===== src/rtl/branch_hazard_ctrl.sv =====
// Stall/redirect sequencer for ID-stage branch and JALR resolution.
// Optional perf counters are enabled by defining BRANCH_HAZARD_PERF_EN.
module branch_hazard_ctrl #(
  parameter int RF_AW = 5
) (
  input  logic             clk,
  input  logic             rst_n,
  input  logic [RF_AW-1:0] id_rs1,
  input  logic [RF_AW-1:0] id_rs2,
  input  logic             id_branch,
  input  logic             id_jalr,
  input  logic             id_jal,
  input  logic             br_taken,
  input  logic [RF_AW-1:0] id_ex_rd,
  input  logic [RF_AW-1:0] ex_mem_rd,
  input  logic             id_ex_reg_we,
  input  logic             ex_mem_reg_we,
  input  logic             id_ex_mem_re,
  input  logic             ex_mem_mem_re,
  input  logic             ext_stall,
  output logic             pc_we,
  output logic             if_id_we,
  output logic             id_ex_bubble,
  output logic             if_id_flush,
  output logic             pc_redirect,
  output logic             hz_busy
`ifdef BRANCH_HAZARD_PERF_EN
  ,
  output logic [31:0]      perf_stall_cyc,
  output logic [31:0]      perf_redirects
`endif
);

  typedef enum logic {RUN, HOLD} state_t;

  state_t     state, state_nxt;
  logic       cnt, cnt_nxt;
  logic       use_rs2, reads_reg;
  logic       ex_hit, mem_hit;
  logic [1:0] need;
  logic       redirect_cond;

  // JALR outranks a simultaneous branch flag, so rs2 is only live for a pure branch.
  assign use_rs2   = id_branch & ~id_jalr;
  assign reads_reg = id_branch | id_jalr;

  assign ex_hit  = id_ex_reg_we && (id_ex_rd != '0) &&
                   ((id_ex_rd == id_rs1) || (use_rs2 && (id_ex_rd == id_rs2)));
  assign mem_hit = ex_mem_reg_we && (ex_mem_rd != '0) &&
                   ((ex_mem_rd == id_rs1) || (use_rs2 && (ex_mem_rd == id_rs2)));

  assign redirect_cond = id_jalr ? 1'b1 : (id_branch ? br_taken : id_jal);

  always_comb begin
    need = 2'd0;
    if (reads_reg) begin
      if (ex_hit && id_ex_mem_re)                 need = 2'd2;
      else if (ex_hit || (mem_hit && ex_mem_mem_re)) need = 2'd1;
    end
  end

  always_comb begin
    // NOTE: every combinational output gets a default first so no path leaves it unassigned (no latches).
    state_nxt    = state;
    cnt_nxt      = cnt;
    pc_we        = 1'b0;
    if_id_we     = 1'b0;
    id_ex_bubble = 1'b0;
    if_id_flush  = 1'b0;
    pc_redirect  = 1'b0;
    if (!ext_stall) begin
      unique case (state)
        RUN: begin
          if (need != 2'd0) begin
            id_ex_bubble = 1'b1;
            if (need == 2'd2) begin
              state_nxt = HOLD;
              cnt_nxt   = 1'b0;
            end
          end else begin
            pc_we       = 1'b1;
            if_id_we    = 1'b1;
            pc_redirect = redirect_cond;
            if_id_flush = redirect_cond;
          end
        end
        HOLD: begin
          id_ex_bubble = 1'b1;
          if (cnt == 1'b0) state_nxt = RUN;
          else             cnt_nxt   = cnt - 1'b1;
        end
        default: state_nxt = RUN;
      endcase
    end
  end

  assign hz_busy = (state == HOLD);

  // NOTE: state registers use non-blocking assignments so all flops update from pre-edge values.
  always_ff @(posedge clk or negedge rst_n) begin
    if (!rst_n) begin
      state <= RUN;
      cnt   <= 1'b0;
    end else begin
      state <= state_nxt;
      cnt   <= cnt_nxt;
    end
  end

`ifdef BRANCH_HAZARD_PERF_EN
  always_ff @(posedge clk or negedge rst_n) begin
    if (!rst_n) begin
      perf_stall_cyc <= '0;
      perf_redirects <= '0;
    end else begin
      if (id_ex_bubble) perf_stall_cyc <= perf_stall_cyc + 32'd1;
      if (pc_redirect)  perf_redirects <= perf_redirects + 32'd1;
    end
  end
`endif

endmodule


===== config.mk =====
export PLATFORM = ihp-sg13g2
export DESIGN_NAME = branch_hazard_ctrl
export DESIGN_NICKNAME = d
export VERILOG_FILES = /design/src/rtl/branch_hazard_ctrl.sv
export SDC_FILE = /design/constraint.sdc
export NUM_CORES = 1
export LEC_CHECK = 0
export ABC_AREA = 1
export BUFFER_PORTS_ARGS = -buffer_cell sg13g2_buf_4
export CAP_MARGIN = 15
export CORE_AREA = 25 25 88 91
export DETAILED_ROUTE_END_ITERATION = 16
export DIE_AREA = 0 0 113 116
export PLACE_DENSITY = 0.51
export SLEW_MARGIN = 0
export SYNTH_ARGS = -nofsm -noshare
export SYNTH_HDL_FRONTEND = slang
export SYNTH_SLANG_ARGS = --single-unit
export TNS_END_PERCENT = 5

===== constraint.sdc =====
create_clock -name clk -period 2 [get_ports clk]
set_input_delay 0.2 -clock clk [delete_from_list [all_inputs] [get_ports clk]]
set_output_delay 0.2 -clock clk [all_outputs]
set_load 0.02 [all_outputs]

==> results of run 1 <==
==> power by group through the flow <==
stage          combinational, W  sequential (W)  clock, W
2_1_floorplan         0.0000429       0.0000279         0
3_3_place_gp          0.0000963       0.0000278         0
3_5_place_dp          0.0000964       0.0000278         0
4_1_cts               0.0000968       0.0000278         0
5_1_grt                0.000104       0.0000278         0
==> cells by family after synthesis <==
group,after synthesis
DFF,1
xor gates and xnor gates,16
AOI/OAI and AO/OA,6
and+or+nand+nor,42
buffers and inverters,10
==> metrics by stage <==
step                       power, W  util [%]  instances
final                      0.000123      32.6        109
after global routing       0.000132      32.6        109
after CTS                  0.000125      32.6        109
after detailed placement   0.000124      32.6        109
after global placement     0.000124      32.6        109
after floorplan           0.0000708         -         75
==> cell usage after synthesis <==
| cell | count |
|---|---|
| nand2b_1 | 3 |
| nand2_2 | 6 |
| xor2_1 | 6 |
| nor2_2 | 5 |
| nand2_1 | 7 |
| inv_2 | 2 |
| nor3_1 | 3 |
| nand3b_1 | 1 |
| nand4_1 | 1 |
| a21oi_1 | 2 |
| nor2b_2 | 1 |
| dfrbpq_1 | 1 |
| o21ai_1 | 2 |
| nand2b_2 | 1 |
| a21oi_2 | 2 |
| nor2_1 | 7 |
| nand3_1 | 4 |
| xnor2_1 | 10 |
| buf_1 | 2 |
| inv_1 | 6 |
| nor2b_1 | 3 |
==> critical path, delay by kind of cell <==
kind / cells / cell delay (ns)
AO/OA/AOI/OAI: 2 / 0.19
AND/OR/NAND/NOR: 3 / 0.36
buffers and inverters: 2 / 0.19
==> metal layers <==
| metal | up-vias | track usage, % | share of wire [%] |
|---|---|---|---|
| Metal1 | 302 | - | - |
| Metal2 | 230 | 5.20 | 43 |
| Metal3 | 0 | 4.96 | 57 |
| Metal4 | 0 | 0 | 0 |
| Metal5 | - | 0 | 0 |
==> layout by cell type (no fill, tap or decap) <==
cell type	count
inv_1	6
xor2_1	6
a21oi_2	2
nor3_1	3
nand3b_1	1
inv_2	2
a21oi_1	2
nand4_1	1
nor2b_2	1
nand3_1	4
nand2b_2	1
dfrbpq_1	1
o21ai_1	2
xnor2_1	10
nor2_1	7
buf_4	36
nand2_2	6
nor2_2	5
nand2b_1	3
nor2b_1	3
nand2_1	7
==> area by class of cell <==
class | count | share of cell area, %
Multi-Input combinational cell | 64 | 52.6
Sequential cell | 1 | 3.75
Inverter | 8 | 3.61
Timing Repair Buffer | 36 | 40.0
==> worst max path at each step <==
stage | start | end | slack (ns) | cells after the start
after floorplan | id_rs1[3] | pc_redirect | 0.93 | 9
after global placement | id_ex_rd[4] | pc_redirect | 0.88 | 9
after detailed placement | id_ex_rd[0] | if_id_flush | 0.86 | 7
after CTS | id_ex_rd[0] | if_id_flush | 0.86 | 7
after global routing | id_ex_rd[0] | if_id_flush | 0.79 | 9
final | id_ex_rd[0] | pc_redirect | 0.86 | 7
==> flow_metrics.env, run 1 <==
export IMPL_pin_count=37
export IMPL_r2r_start="hz_busy"
export IMPL_ctsHoldBuffers=0
export IMPL_fin_crit_sh_pct=56.8
export IMPL_core_area_mm2=0.00401
export IMPL_status="complete, no violations"
export IMPL_whs_endpoint="hz_busy"
export IMPL_ant_nets=0
export IMPL_top_power_group="combinational logic"
export IMPL_path_max_fanout=3
export IMPL_critPathSlowestCell="nor3_1"
export IMPL_fmax_ghz=0.881
export IMPL_multi_input_area_um2=688
export IMPL_synth_comb_area_leader="simple AND/OR/NAND/NOR gates"
export IMPL_io_buffers=36
export IMPL_ys_seq_area_share_pct=6.14
export IMPL_seq_power_share_pct=22.5
export IMPL_rsz0062_at_grt="false"
export IMPL_die_area_mm2=0.0131
export IMPL_drt_wirelength_per_cell_um=23.4
export IMPL_finalHoldViolCount=0
export IMPL_skew_ns=0
export IMPL_yosysUniqueCellTypes=21
export IMPL_die_x_um=113
export IMPL_yosysTopAreaCell="xnor2_1"
export IMPL_syn_nets=106
export IMPL_vias=532
export IMPL_hold_path_class="reg -> reg"
export IMPL_antenna_found_initial=0
export IMPL_antennaDiodeCount=0
export IMPL_synth_compound_area_share_pct=8.18
export IMPL_drc_errors=0
export IMPL_crit_arrival_ns=0.94
export IMPL_drv_slew=0
export IMPL_grt_pass1_wl_um=3720
export IMPL_path_cells="buf_4 -> nor3_1 -> a21oi_2 -> a21oi_2 -> nand3_1 -> nor2b_2 -> buf_4"
export IMPL_worstSetupPathType="in -> out"
export IMPL_yosysWarnings=1
export IMPL_drt_iter0_drc=25
export IMPL_synth_xor_xnor_area_share_pct=29.1
export IMPL_slew_limit_headroom_pct=93.6
export IMPL_powerDensity_mw_per_mm2=94.5
export IMPL_seq_power_w=0.0000278
export IMPL_combPwrFrac_pct=77.4
export IMPL_die_height_um=116
export IMPL_setup_worst_path_end_class="primary output"
export IMPL_cap_violations=0
export IMPL_routed_wl_um=2550
export IMPL_finalWorstSetupSlack_ns=0.865
export IMPL_cts_resized=0
export IMPL_syn_area_per_cell_um2=10.6
export IMPL_switching_share_pct=31.6
export IMPL_setup_violations=0
export IMPL_fillCellCount=267
export IMPL_wl_metal2_um=1090
export IMPL_min_delay_start="hz_busy"
export IMPL_grt_max_degree=5
export IMPL_dp_hpwl_um=2450
export IMPL_regToRegSetupSlack_ns=1.48
export IMPL_track_usage_pct=2.54
export IMPL_dr_pass1_iters=2
export IMPL_synth_area_top_cells="xnor2_1 (18%), xor2_1 (11%), nand2_2 (8.2%)"
export IMPL_drive_above_1_share_pct=48.6
export IMPL_via_per_inst=4.88
export IMPL_stdcell_area_mm2=0.00131
export IMPL_metal3_length_um=1460
export IMPL_place_congestion=0.548
export IMPL_seq_area_um2=49.0
export IMPL_critPathLaunchType="input port"
export IMPL_drv_fanout=0
export IMPL_synthCells=75
export IMPL_synth_top_cell_area_share_pct=18.2
export IMPL_synthSimpleGateAreaFrac_pct=48.9
export IMPL_syn_area_um2=798
export IMPL_internal_power_w=0.0000843
export IMPL_worst_slew_pin_slew_ns=0.161
export IMPL_largest_reg_flops=1
export IMPL_reg2reg_to="hz_busy"
export IMPL_cp_required_ns=1.80
export IMPL_power_switching_w=0.0000390
export IMPL_synth_seq_cells=1
export IMPL_post_place_ws_ns=0.857
export IMPL_slowest_delay_ns=0.16
export IMPL_grt_pass1_vias=583
export IMPL_layout_min_cycle_time_ns=1.14
export IMPL_peakVddDrop_v=0.000622
export IMPL_tap_cells=0
export IMPL_clkSlewWorstSetupHoldPaths_ns=0
export IMPL_nets=142
export IMPL_fin_tns_setup_ns=0
export IMPL_cts_setup_buffers=0
export IMPL_pg_comb_w=0.0000956
export IMPL_areaGrowthSynthToFinish_pct=63.6
export IMPL_placed_area_mm2=0.00131
export IMPL_yosys_mux_area_fraction_pct=0
export IMPL_core_rowCount=17
export IMPL_clk_latency_ns=0
export IMPL_min_delay_path_depth=2
export IMPL_start_util_pct=19.9
export IMPL_p_leak_nw=180
export IMPL_dr_wl_metal4_um=0
export IMPL_whs_ns=0.311
export IMPL_grt_overflow=0
export IMPL_reg2regPathDepth=2
No activity file was read; power rests on OpenSTA's default activity.
==> inputs of run 2 (changes only) <==
==> constraint.sdc (replaced) <==
create_clock -name clk -period 1.06 [get_ports clk]
set_input_delay 0.106 -clock clk [delete_from_list [all_inputs] [get_ports clk]]
set_output_delay 0.106 -clock clk [all_outputs]
set_load 0.02 [all_outputs]
==> run 2 against run 1 <==
  * Register-to-register slack got worse by 0.94 ns
  * Via count increased by 3.8%
  * Combinational power is 89% higher
  * Routed wire length increased by 1.6%
  * Utilization unchanged
  * Final cell count unchanged
  * First-iteration DRC count rose by 8.0%
  * Power increased by 89%
  * Flip-flop and latch count did not move
  * Die area did not move
  * Clock skew did not move
  * Largest power group unchanged
==> flow_metrics.env, run 2 (synthesis results as in run 1) <==
export IMPL_die_height_um=116
export IMPL_clkSlewWorstSetupHoldPaths_ns=0
export IMPL_ant_nets=0
export IMPL_fin_tns_setup_ns=0
export IMPL_via_per_inst=5.06
export IMPL_switching_share_pct=31.8
export IMPL_seq_power_share_pct=22.4
export IMPL_hold_path_class="in -> async"
export IMPL_pg_comb_w=0.000181
export IMPL_endpoint="pc_redirect"
export IMPL_regToRegSetupSlack_ns=0.54
export IMPL_areaGrowthSynthToFinish_pct=63.6
export IMPL_nets=142
export IMPL_combPwrFrac_pct=77.5
export IMPL_track_usage_pct=2.62
export IMPL_drt_iter0_drc=27
export IMPL_finalWorstSetupSlack_ns=0.114
export IMPL_final_common_cell="buf_4"
export IMPL_fillCellCount=280
export IMPL_layout_min_cycle_time_ns=0.946
export IMPL_fmax_ghz=1.06
export IMPL_setup_violations=0
export IMPL_routed_wl_um=2590
export IMPL_dr_pass1_iters=3
export IMPL_placedCellCount=109
export IMPL_largest_reg_flops=1
export IMPL_drv_slew=0
export IMPL_r2r_start="hz_busy"
export IMPL_die_x_um=113
export IMPL_pin_count=37
export IMPL_vias=552
export IMPL_grt_pass1_vias=618
export IMPL_worst_slew_pin_slew_ns=0.151
export IMPL_grt_max_degree=5
export IMPL_internal_power_w=0.000159
export IMPL_grt_overflow=0
export IMPL_core_area_mm2=0.00401
export IMPL_cap_violations=0
export IMPL_peakVddDrop_v=0.00138
export IMPL_drt_wirelength_per_cell_um=23.8
export IMPL_die_area_mm2=0.0131
export IMPL_dp_hpwl_um=2490
export IMPL_ctsHoldBuffers=0
export IMPL_grt_pass1_wl_um=3840
export IMPL_final_cell_mix="buf_4 (36), xnor2_1 (10), nand2_1 (7), nor2_1 (7)"
export IMPL_core_rowCount=17
export IMPL_post_place_ws_ns=0.102
export IMPL_cp_required_ns=0.95
export IMPL_stdcell_count=109
export IMPL_reg2regPathDepth=2
export IMPL_power_switching_w=0.0000744
export IMPL_drive_above_1_share_pct=48.6
export IMPL_critPathLaunch="id_ex_rd[2]"
export IMPL_finalHoldViolCount=0
export IMPL_p_leak_nw=177
export IMPL_crit_arrival_ns=0.84
export IMPL_path_max_fanout=3
export IMPL_reg2reg_to="hz_busy"
export IMPL_powerDensity_mw_per_mm2=179
export IMPL_antenna_found_initial=0
export IMPL_tap_cells=0
export IMPL_start_util_pct=19.9
export IMPL_place_congestion=0.549
export IMPL_drc_errors=0
export IMPL_slew_limit_headroom_pct=94.0
export IMPL_critPathLaunchType="input port"
export IMPL_antennaDiodeCount=0
export IMPL_skew_ns=0
export IMPL_cts_setup_buffers=0
export IMPL_setup_worst_path_end_class="primary output"
export IMPL_cts_resized=0
export IMPL_seq_power_w=0.0000524
export IMPL_status="complete, no violations"
export IMPL_drv_fanout=0
export IMPL_clk_latency_ns=0
export IMPL_worstSetupPathType="in -> out"
export IMPL_io_buffers=36
export IMPL_p_total_w=0.000234
export IMPL_fin_crit_sh_pct=89.2
export IMPL_top_power_group="combinational logic"
export IMPL_rsz0062_at_grt="false"
==> run 2: cell counts in the layout (fill, tap and decap cells not counted) <==
No cell type changed its count.
==> run 2: final cells by class <==
type,instances,area [um^2],share of cell area [%]
repair buffers,36,523,40.0
inverters,8,47.2,3.61
flip-flops and latches,1,49.0,3.75
multi-input cells,64,688,52.6
==> run 2: per-stage QoR <==
| stage | hold WS, ns | util, % | area, um^2 |
|---|---|---|---|
| after floorplan | 0.203 | - | 798 |
| after global placement | 0.275 | 32.6 | 1310 |
| after detailed placement | 0.276 | 32.6 | 1310 |
| after CTS | 0.276 | 32.6 | 1310 |
| after global routing | 0.279 | 32.6 | 1310 |
| final | 0.275 | 32.6 | 1310 |
==> run 2: how the worst min path moves through the flow <==
stage / from / end / slack (ns) / depth (start not counted)
3_3_place_gp: rst_n / hz_busy / 0.28 / 1
6_report: rst_n / hz_busy / 0.28 / 1
4_1_cts: rst_n / hz_busy / 0.28 / 1
5_1_grt: rst_n / hz_busy / 0.28 / 1
3_5_place_dp: rst_n / hz_busy / 0.28 / 1
2_1_floorplan: rst_n / hz_busy / 0.20 / 0
==> run 2: worst max-delay path: stages <==
cell     delay (ns)
buf_4          0.07
xnor2_1        0.10
nor2b_1        0.09
nand2_2        0.03
nand2_2        0.06
a21oi_2        0.07
nand3_1        0.12
nor2b_2        0.08
buf_4          0.12
==> run 2: power by group through the flow <==
stage	clock, W	combinational [W]	sequential [W]
floorplan	0	0.0000810	0.0000526
global placement	0	0.000182	0.0000524
detailed placement	0	0.000182	0.0000524
CTS	0	0.000183	0.0000524
global route	0	0.000197	0.0000524
==> run 2: per-layer routing <==
| layer | vias to the layer above | global-route usage, % | wire (um) |
|---|---|---|---|
| Metal1 | 301 | - | - |
| Metal2 | 251 | 5.27 | 1120 |
| Metal3 | 0 | 5.18 | 1470 |
| Metal4 | 0 | 0 | 0 |
| Metal5 | - | 0 | 0 |
